==> config.mk <==
export PLATFORM = asap7
export DESIGN_NAME = mem_copy_dma
export DESIGN_NICKNAME = d
export VERILOG_FILES = /design/src/rtl/redux_pkg.sv /design/src/rtl/mem_copy_dma.sv
export SDC_FILE = /design/constraint.sdc
export NUM_CORES = 1
export LEC_CHECK = 0
export BUFFER_PORTS_ARGS = -buffer_cell BUFx3_ASAP7_75t_R
export CORE_ASPECT_RATIO = 2
export CORE_MARGIN = 1
export CORE_UTILIZATION = 30
export CORNER = BC
export DETAILED_ROUTE_END_ITERATION = 16
export GPL_TIMING_DRIVEN = 0
export PLACE_DENSITY = 0.47
export SYNTH_ARGS = -nofsm -noshare
export SYNTH_HDL_FRONTEND = slang
export SYNTH_SLANG_ARGS = --single-unit
export TNS_END_PERCENT = 5
==> constraint.sdc <==
# times in ps, capacitances in fF
create_clock -name clk -period 504 [get_ports clk]
set_clock_uncertainty 20 [all_clocks]
set_input_delay 25.2 -clock clk [delete_from_list [all_inputs] [get_ports clk]]
set_output_delay 25.2 -clock clk [all_outputs]
set_load 5 [all_outputs]
==> src/rtl/redux_pkg.sv <==
// Shared widths and FSM state encoding for the memory-copy DMA.
package redux_pkg;

   localparam int ADDR_W = 8;
   localparam int DATA_W = 8;

   typedef enum logic [1:0] {
      IDLE  = 2'd0,
      READ  = 2'd1,
      WRITE = 2'd2,
      DONE  = 2'd3
   } state_t;

endpackage

==> src/rtl/mem_copy_dma.sv <==
// Single-byte-at-a-time forward memory copy engine.
// Each byte takes a READ cycle (address src+i, capture) and a WRITE
// cycle (address dst+i, strobe), followed by a one-cycle DONE pulse.
module mem_copy_dma #(
   parameter int ADDR_W = redux_pkg::ADDR_W,
   parameter int DATA_W = redux_pkg::DATA_W
) (
   input  logic              clk,
   input  logic              reset,
   input  logic              start,
   input  logic [ADDR_W-1:0] src_addr,
   input  logic [ADDR_W-1:0] dst_addr,
   input  logic [ADDR_W-1:0] length,
   output logic              busy,
   output logic              done,
   output logic [ADDR_W-1:0] mem_address,
   output logic [DATA_W-1:0] mem_data_out,
   output logic              mem_write_enable,
   input  logic [DATA_W-1:0] mem_data_in
);

   import redux_pkg::*;

   state_t            state, state_nxt;
   logic [ADDR_W-1:0] src_q, dst_q, len_q, idx;
   logic [DATA_W-1:0] buf_q;
   logic              last;

   // last byte of the transfer is being written
   assign last = (idx == len_q - ADDR_W'(1));

   // state register
   always_ff @(posedge clk or negedge reset) begin
      if (!reset) state <= IDLE;
      else        state <= state_nxt;
   end

   // latched request, byte index and byte buffer
   always_ff @(posedge clk or negedge reset) begin
      if (!reset) begin
         src_q <= '0;
         dst_q <= '0;
         len_q <= '0;
         idx   <= '0;
         buf_q <= '0;
      end else begin
         case (state)
            IDLE: if (start) begin
               src_q <= src_addr;
               dst_q <= dst_addr;
               len_q <= length;
               idx   <= '0;
            end
            READ:  buf_q <= mem_data_in;
            WRITE: if (!last) idx <= idx + ADDR_W'(1);
            default: ;
         endcase
      end
   end

   // next state and Moore outputs; addresses wrap modulo 2^ADDR_W
   always_comb begin
      state_nxt        = state;
      busy             = 1'b0;
      done             = 1'b0;
      mem_address      = '0;
      mem_data_out     = '0;
      mem_write_enable = 1'b0;
      case (state)
         IDLE: begin
            if (start) state_nxt = (length == '0) ? DONE : READ;
         end
         READ: begin
            busy        = 1'b1;
            mem_address = src_q + idx;
            state_nxt   = WRITE;
         end
         WRITE: begin
            busy             = 1'b1;
            mem_address      = dst_q + idx;
            mem_data_out     = buf_q;
            mem_write_enable = 1'b1;
            state_nxt        = last ? DONE : READ;
         end
         DONE: begin
            done      = 1'b1;
            state_nxt = IDLE;
         end
         default: state_nxt = IDLE;
      endcase
   end

endmodule

## After elaboration in Yosys (flattened, before gate mapping)

Index checks and enable logic that the tools add are counted.
Widths: inputs -> output; s select.

- Memories kept: 0
- Input bits: 35
- Bits in writable memories: 0
- ROM bits: 0
- Bits in latches: 0
- Output and inout port bits: 19
- Word-level logic and storage cells: 34
- Register bits after elaboration: 42

- Shifts and indexed selects: 0
- Bitwise logic cells: 0
- Multiply operators: 0
- Muxes and demuxes: 12
- $add $sub $neg: 4
- Order comparisons: 0
- Divide/modulo/power cells: 0
- Eq/ne operators: 6
- Reductions and logical operators: 6

Operators by type and width:

| kind | number |
|---|---|
| $pmux 8 s2 | 2 |
| $mux 8 | 3 |
| $add 8x8->8 | 2 |
| $add 8x1->8 const B | 1 |
| $eq 8x8->1 | 1 |
| $logic_not 8->1 | 1 |
| $pmux 2 s4 | 1 |
| $sub 8x1->8 const B | 1 |
| $mux 2 | 3 |
| $eq 2x2->1 const B | 2 |
| $ne 2x2->1 const B | 2 |
| $mux 1 | 3 |
| $reduce_and 3->1 | 1 |
| $eq 2x1->1 const B | 1 |
| $logic_not 2->1 | 1 |
| $reduce_and 2->1 | 1 |
| $reduce_bool 2->1 | 1 |
| $reduce_or 2->1 | 1 |

## Depth between registers and ports, before layout

Gate-level depths: netlist of run 1.

- Depth in word-level cells: 4
- Gate-level depth with buffers: 10
- Depth with buffers taken out: 9

## Worst setup path before layout of run 1

OpenSTA, ideal clock, no wires.

- Kind: register to output
- Start point: register state[0]
- End point: output mem_address[6]
- Setup slack: 200.7 ps
- Arrival time: 258.1 ps
- Required time: 458.8 ps
- Cell stages (with the launch flop): 11
- Path through: DFFASRHQNx1 INVx1 BUFx2 OR3x1 AND2x2 FAx1 OA31x2 OA21x2 OA31x2 AOI211x1 AO21x1

- Word-level cells in the longest chain between the ends: 2
- Elaborated cells on any way between the ends: 3

Ends and longest elaborated chain:

| what | RTL line | source |
|---|---|---|
| from (decl) | mem_copy_dma.sv:24 | `state_t state, state_nxt;` |
| from (signal assigned) | mem_copy_dma.sv:35 | `else state <= state_nxt;` |
| $eq 2x2->1 or $eq 2x1->1 (tied branches) | mem_copy_dma.sv:69 | `case (state)` |
| $pmux 8 s2 * | mem_copy_dma.sv:69 |  |
| to (decl) | mem_copy_dma.sv:16 | `output logic [ADDR_W-1:0] mem_address,` |

Mark *: on every way between the ends. The rest lies on a longest branch, timed or not.

## Final worst setup path of run 1

Ends and elaborated chain as after synthesis.

==> results.toml, run 1 <==
[route]
drcViolationCount = 0
num_vias = 3591
drt_first_pass_iters = 2
postRouteAntennaNets = 0
viasPerCell = 5.62
drtIter0Drc = 38
wl_per_cell_um = 1.67
wl_mm = 1.07

[pwr]
p_seq_share_pct = 45.9
swShare_pct = 25.6
total_power_w = 0.000223
p_comb_share_pct = 12.7
clkPwrFrac_pct = 41.4
ir_worst_vdd_uv = 1970
cellLeakagePower_nw = 38.2
internal_power_w = 0.000166
power_switching_w = 0.0000572
p_per_area_nw_per_um2 = 3690

[final_layout]
antennaDiodeCount = 0
fill_cells = 775
drive_gt1_share_pct = 44.3
regArea_um2 = 15.9
num-nets-final = 553
area_growth_pct = 43.3
finish.utilization_pct = 44.2
final_common_cell = "BUFx2"
multi_input_area_um2 = 23.9
design_area_um2 = 60.5
layout_common_cells = "BUFx2 (114), BUFx3 (55), NOR2x1 (53), AO21x1 (50)"

[critical_path]
criticalPathCategory = "flop to output pin"
cp_slowest_cell = "DFFASRHQNx1"
path_cells = "INVx1 -> BUFx2 -> OR3x1 -> AND2x2 -> FAx1 -> OA31x2 -> OA21x2 -> OA31x2 -> AOI211x1 -> AO21x1 -> BUFx3"
critical_path_arrival_ps = 329
cp-end-kind = "output pin"
rr_worst_depth = 7
cp.required_ps = 459
start_kind = "flop"
crit_top_cell = "OA31x2"
reg2reg_slack_ps = 225
reg2reg_to = "idx[6]"
crit_path_max_fanout = 10
r2r-start = "len_q[0]"
slowest_delay_ps = 55

[timing]
slew_violations = 0
relSlewSlack_pct = 51.6
final-setup-viol-count = 0
worst_hold_slack_ps = 2.47
min_period_over_period_pct = 74.3
tightest_slew_ps = 155
max_freq_mhz = 2670
period_minus_slack_ps = 375
hold_violations = 0
setup_tns_ps = 0
rsz0062_at_grt = "no"

[placement]
hpwl_um = 819
port_buffers = 53
dpl_cell_area_um2 = 52.2
gp_congestion = 0.571

[clocking]
htree_levels = 2
cts_tree = "done"
numCtsBuffers = 5
clk_latency_ps = 43
path_clk_slew_ps = 20
cts-root-buf = "BUFx4"
clockBufferDepth = 2
postCtsSetupBuffers = 0
clock-sinks = 42

[die]
dieArea_um2 = 195
die_w_um = 10.4
core_area_um2 = 137
die_h_um = 18.8
initial_utilization_pct = 30.8
std_cell_rows = 61
io_pins = 54

[run_status]
status = "finished clean"

[global_route]
grt.total_usage_pct = 7.01
first_global_vias = 3586
grt_pass1_wl_mm = 1.72
overflow = 0
grt_max_degree = 43

[synthesis]
synthFlopType = "DFFASRHQNx1"
ys_seq_elements = 42
avgSynthCellArea_um2 = 0.134
synthArstFlopShare_pct = 100
yosysWarnings = 1
netlist-cell-type-count = 40
ys_seq_area_share_pct = 37.7
synthCells = 315
netlist_area_um2 = 42.2

[hold_path]
min_to = "state[1]"
hold_depth = 5
hold_path_startpoint = "start"
hold_class = "primary input to flop"

[job]
maxCapViolations = 0
-- state kept, by name, summed over array words and instances, names as in the netlist --
name / cells
src_q: 8
idx: 8
state: 2
len_q: 8
dst_q: 8
buf_q: 8
-- through the flow --
step	setup WS (ps)	std cells
2_1_floorplan	201	356
3_3_place_gp	177	531
3_5_place_dp	178	531
4_1_cts	127	639
5_1_grt	116	639
6_report	129	639
-- kinds of logic (layout without fill, tap and decap cells) --
kind of cell	Yosys count	after routing	synth area share, %
other cells	1	42	0.104
xor+xnor	13	13	4.94
buf+inv	38	199	5.70
simple gates	129	129	28.3
compound gates	88	88	21.7
fa+ha+maj	4	4	1.59
flops	42	42	37.7
-- Yosys cell counts (2+ instances only) --
cell type	n	area, µm²
DFFASRHQNx1	42	15.9
AND2x2	13	1.14
NAND3x1	2	0.321
AND4x2	2	0.233
OA31x2	2	0.437
AO21x1	50	4.37
BUFx2	14	1.02
OR5x1	3	0.350
AO32x1	7	0.816
XOR2x2	3	0.481
BUFx6f	2	0.292
NAND2x1	10	0.875
OR4x1	5	0.510
INVx1	18	0.787
XNOR2x2	10	1.60
FAx1	2	0.408
AO22x1	2	0.262
MAJx2	2	0.262
OR2x2	2	0.175
BUFx3	2	0.175
OA211x2	4	0.467
OA21x2	7	0.714
AND3x1	20	1.75
AOI21x1	6	0.700
AND4x1	5	0.510
OR3x1	9	0.787
OAI21x1	5	0.583
NOR2x1	53	4.64
AOI211x1	2	0.350
-- power by group through the flow --
| stage | sequential, W | clock [W] | combinational, W |
|---|---|---|---|
| final | 0.000102 | 0.0000922 | 0.0000284 |
| after global routing | 0.000102 | 0.0000969 | 0.0000299 |
| after CTS | 0.000102 | 0.0000935 | 0.0000284 |
| after detailed placement | 0.000105 | 0 | 0.0000155 |
| after global placement | 0.000105 | 0 | 0.0000155 |
| after floorplan | 0.000105 | 0 | 0.00000422 |
-- what timing repair did --
action / 4_1_cts / 5_1_grt
hold buffers: 100 / 0
resized for setup: 0 / 0
hold endpoints to repair: 76 / 0
-- worst max-delay path: cells and delay by family, from the launching register on --
family                     cells  cell delay, ps
DFF                            1              55
adders and majority gates      1              29
AOI/OAI and AO/OA              5              96
and+or+nand+nor                2              47
buffers and inverters          3              55
-- worst max path at each step --
stage | start | endpoint | slack [ps] | cells after the start
2_1_floorplan | state[0] | mem_address[6] | 201 | 10
3_3_place_gp | state[0] | mem_address[6] | 177 | 11
3_5_place_dp | state[0] | mem_address[6] | 178 | 11
4_1_cts | state[0] | mem_address[6] | 127 | 11
5_1_grt | state[0] | mem_address[6] | 116 | 11
6_report | state[0] | mem_address[6] | 129 | 11
-- area by class of cell --
class                   instances  share of cell area, %
multi-input cells             234                   39.4
tie cells                      42                   3.04
well taps                     122                   5.88
clock buffers                   7                   1.52
inverters                      20                   1.52
plain buffers                  18                   2.46
clock inverters                 1                  0.145
repair buffers                153                   19.7
flip-flops and latches         42                   26.3
-- metal layers --
layer | share of wire (%) | routed length [µm] | vias up | global-route usage, %
M1 | - | - | 1448 | -
M2 | 33 | 354 | 1959 | 12.5
M3 | 58 | 620 | 155 | 17.3
M4 | 5.0 | 54 | 29 | 1.38
M5 | 3.7 | 40 | 0 | 2.28
M6 | 0 | 0 | 0 | 0
M7 | 0 | 0 | - | 0
(Power assumes the default switching activity.)
==> inputs of run 2 (changes only) <==
- PLACE_DENSITY: 0.47 -> 0.48
- clock period: 504 -> 330 ps (I/O delays scaled with it)
==> run 2 against run 1 <==
Against the previous run: routed wire length up 3.6%; critical endpoint unchanged; non-clock buffer count up 37; sequential share of layout area down 1.2 points; the flow now finishes with violations (negative setup slack); highest routed layer unchanged; worst hold slack lost 1.8 ps.
==> results.toml, run 2 (synthesis gave the netlist of run 1 again) <==
[final_layout]
antennaDiodeCount = 0
num-nets-final = 590
area_growth_pct = 49.9
regArea_um2 = 15.9
fill_cells = 711
drive_gt1_share_pct = 48.2
layout_common_cells = "BUFx2 (145), BUFx3 (60), NOR2x1 (53), AO21x1 (50)"
multi_input_area_um2 = 24.0
final_common_cell = "BUFx2"

[pwr]
ir_worst_vdd_uv = 2580
p_per_area_nw_per_um2 = 5040
total_power_w = 0.000319
cellLeakagePower_nw = 40.6

[die]
initial_utilization_pct = 30.8
die_h_um = 18.8
dieArea_um2 = 195
std_cell_rows = 61
core_area_um2 = 137
io_pins = 54
die_w_um = 10.4

[route]
num_vias = 3787
viasPerCell = 5.60
wl_per_cell_um = 1.64
drt_first_pass_iters = 4
postRouteAntennaNets = 0
wl_mm = 1.11
drtIter0Drc = 51
drcViolationCount = 0

[clocking]
clock-sinks = 42
htree_levels = 2
clk_latency_ps = 43
cts-root-buf = "BUFx4"
clockBufferDepth = 2
numCtsBuffers = 5
path_clk_slew_ps = 20
cts_tree = "done"

[global_route]
grt_max_degree = 43
overflow = 0
grt.total_usage_pct = 7.01
grt_pass1_wl_mm = 1.72
first_global_vias = 3648

[run_status]
status = "finished, violations left"
violations = "negative setup slack"

[placement]
gp_congestion = 0.561
port_buffers = 53
hpwl_um = 812

[critical_path]
cp-end-kind = "output pin"
criticalPathCategory = "flop to output pin"
cp.required_ps = 294
critical_path_arrival_ps = 295
crit_path_max_fanout = 5
start_kind = "flop"

[timing]
final-setup-viol-count = 2
hold_violations = 0
min_period_over_period_pct = 100
tightest_slew_ps = 147
setup_tns_ps = -1.27
slew_violations = 0
rsz0062_at_grt = "yes"
relSlewSlack_pct = 53.9
max_freq_mhz = 3020
period_minus_slack_ps = 331
fin_ws_ps = -1.12

[job]
maxCapViolations = 0

[hold_path]
hold_class = "primary input to flop"
-- run 2: per-stage QoR --
stage	utilization [%]	hold slack, ps	instance area (µm²)	instances	setup slack (ps)
after floorplan	-	-20.4	44.0	356	35.4
after global placement	38.1	10.4	52.2	531	12.4
after detailed placement	38.1	10.5	52.2	531	13.7
after CTS	45.0	-2.68	61.6	655	-5.46
after global routing	46.2	0.442	63.3	676	-11.1
final	46.2	0.702	63.3	676	-1.12
-- run 2: layout make-up --
| class | count | share of cell area, % |
|---|---|---|
| Timing Repair Buffer | 190 | 23.3 |
| Clock inverter | 2 | 0.253 |
| Sequential cell | 42 | 25.2 |
| Multi-Input combinational cell | 234 | 37.9 |
| Buffer | 18 | 2.47 |
| Clock buffer | 6 | 0.922 |
| Tap cell | 122 | 5.62 |
| Inverter | 20 | 1.45 |
| Tie cell | 42 | 2.90 |
-- run 2: final timing paths --
path / startpoint / to / slack [ps] / cells past startpoint
setup / recovery: state[0] / mem_address[6] / -1 / 12
min in group asynchronous: reset / len_q[1] / 9 / 4
hold / removal: length[2] / len_q[2] / 0.7 / 5
max in group asynchronous: reset / state[0] / 247 / 4
setup reg to reg: len_q[0] / idx[6] / 49 / 7
hold reg to reg: idx[4] / idx[4] / 34 / 1
-- run 2: power by group --
group	total (W)	internal, W	leakage (nW)	switching (W)
sequential	0.000156	0.000155	5.22	0.00000177
clock	0.000111	0.0000439	0.538	0.0000671
combinational	0.0000514	0.0000322	34.8	0.0000191
total	0.000319	0.000231	40.6	0.0000880
-- run 2: critical path, stage by stage (launching register included) --
cell         delay [ps]
DFFASRHQNx1          45
INVx1                14
BUFx6f               16
BUFx3                13
OAI21x1               8
AND2x2               19
FAx1                 27
OA31x2               27
OA21x2               16
OA31x2               20
AOI211x1              8
AO21x1               18
BUFx3                17
-- run 2: per-layer routing --
metal  global-route usage [%]  wire [µm]  vias up
M4                       1.48         51       30
M3                       17.3        657      133
M5                       2.17         30        0
M1                          -          -     1522
M7                          0          0        -
M6                          0          0        0
M2                       12.5        369     2102
-- run 2: repair_timing --
action                                  CTS  global route
hold buffers                            110            21
resized for setup                         2             2
endpoints found under the setup margin    5             5
pin swaps                                 4             2
setup buffers                             6             0
hold endpoints to repair                 77            21
==> inputs of run 3 (changes only) <==
- RECOVER_POWER: default -> 25
==> run 3 against run 2 <==
Against the previous run: the flow still finishes with violations (negative setup slack); utilization about the same; global-route usage unchanged; fmax unchanged; first-iteration DRC count unchanged; routed wire length unchanged; critical path type unchanged; register-to-register slack about the same.
==> results.toml, run 3 (synthesis gave the netlist of run 1 again) <==
[timing]
period_minus_slack_ps = 331
tightest_slew_ps = 147
final-setup-viol-count = 2
rsz0062_at_grt = "yes"
min_period_over_period_pct = 100
slew_violations = 0
max_freq_mhz = 3020
fin_ws_ps = -1.12
relSlewSlack_pct = 53.9
hold_violations = 0

[final_layout]
layout_common_cells = "BUFx2 (146), BUFx3 (59), NOR2x1 (53), AO21x1 (50)"
final_common_cell = "BUFx2"
num-nets-final = 590
area_growth_pct = 49.8
drive_gt1_share_pct = 48.2
fill_cells = 712
antennaDiodeCount = 0
finish.utilization_pct = 46.2

[clocking]
numCtsBuffers = 5
htree_levels = 2
path_clk_slew_ps = 20
cts_tree = "done"
clockBufferDepth = 2
clock-sinks = 42
cts-root-buf = "BUFx4"
clk_latency_ps = 43

[critical_path]
cp_num_buf_inv = 4
cp.required_ps = 294
slowest_delay_ps = 45
criticalPathCategory = "flop to output pin"
crit_cells = 12
start_kind = "flop"
path_cells = "INVx1 -> BUFx6f -> BUFx3 -> OAI21x1 -> AND2x2 -> FAx1 -> OA31x2 -> OA21x2 -> OA31x2 -> AOI211x1 -> AO21x1 -> BUFx3"
cp_slowest_cell = "DFFASRHQNx1"
crit_path_max_fanout = 5
critical_path_arrival_ps = 295
rr_worst_depth = 7
cp-end-kind = "output pin"
crit_family = "compound AO/OA/AOI/OAI gates"

[pwr]
p_seq_share_pct = 49.1
p_per_area_nw_per_um2 = 5040
power_switching_w = 0.0000880
clkPwrFrac_pct = 34.8
ir_worst_vdd_uv = 2580
p_comb_share_pct = 16.1
total_power_w = 0.000319
cellLeakagePower_nw = 40.6
internal_power_w = 0.000231
swShare_pct = 27.6

[placement]
port_buffers = 53
gp_congestion = 0.561
hpwl_um = 812

[job]
maxCapViolations = 0

[die]
io_pins = 54
core_area_um2 = 137
std_cell_rows = 61
initial_utilization_pct = 30.8
dieArea_um2 = 195
die_w_um = 10.4
die_h_um = 18.8

[route]
drcViolationCount = 0
viasPerCell = 5.60
drtIter0Drc = 51
num_vias = 3787
drt_first_pass_iters = 4
wl_mm = 1.11
postRouteAntennaNets = 0
wl_per_cell_um = 1.64

[global_route]
overflow = 0
grt.total_usage_pct = 7.01
grt_max_degree = 43
first_global_vias = 3648
grt_pass1_wl_mm = 1.72

[hold_path]
hold_depth = 5
hold_class = "primary input to flop"

[run_status]
violations = "negative setup slack"
status = "finished, violations left"
run 3: power groups by stage:
stage	combinational (W)	sequential (W)	clock (W)
after CTS	0.0000456	0.000156	0.000115
final	0.0000513	0.000156	0.000111
after global placement	0.0000235	0.000161	0
after global routing	0.0000537	0.000156	0.000120
after detailed placement	0.0000236	0.000161	0
after floorplan	0.00000643	0.000161	0
run 3: layout make-up:
| type | instances | area [µm²] | share of cell area [%] |
|---|---|---|---|
| tie cells | 42 | 1.84 | 2.90 |
| multi-input cells | 234 | 24.0 | 37.9 |
| repair buffers | 190 | 14.8 | 23.3 |
| clock buffers | 6 | 0.583 | 0.922 |
| inverters | 20 | 0.919 | 1.45 |
| clock inverters | 2 | 0.160 | 0.254 |
| plain buffers | 18 | 1.56 | 2.47 |
| flip-flops and latches | 42 | 15.9 | 25.2 |
| well taps | 122 | 3.56 | 5.62 |
run 3: path summary, 6_finish.rpt:
check / startpoint / end / slack [ps]
setup / recovery: state[0] / mem_address[6] / -1
setup reg to reg: len_q[0] / idx[6] / 49
min in group asynchronous: reset / len_q[1] / 9
max in group asynchronous: reset / state[0] / 246
hold / removal: length[2] / len_q[2] / 0.7
hold reg to reg: idx[4] / idx[4] / 34
run 3: tightest hold or removal path, cell delays in order:
cell    delay, ps
BUFx2          11
BUFx3          12
BUFx2          12
AO21x1         14
BUFx2          13
run 3: metrics by stage:
stage          hold WS, ps  area [µm²]  setup WS, ps  std cells  setup TNS (ps)
5_1_grt              0.442        63.3         -11.1        676           -20.9
2_1_floorplan        -20.4        44.0          35.4        356               0
6_report             0.702        63.3         -1.12        676           -1.27
3_3_place_gp          10.4        52.2          12.4        531               0
4_1_cts              -2.68        61.6         -5.46        655           -5.46
3_5_place_dp          10.5        52.2          13.7        531               0
run 3: per-layer routing:
layer	wire, µm	track usage (%)	vias to the layer above
M1	-	-	1522
M2	369	12.5	2102
M3	657	17.3	133
M4	51	1.48	30
M5	30	2.17	0
M6	0	0	0
M7	0	0	-
run 3: timing repair:
action / CTS / global route
setup buffers: 6 / 0
endpoints found under the setup margin: 5 / 5
gates resized for setup: 2 / 2
hold buffers: 110 / 21
pin swaps: 4 / 2
endpoints found under the hold margin: 77 / 21
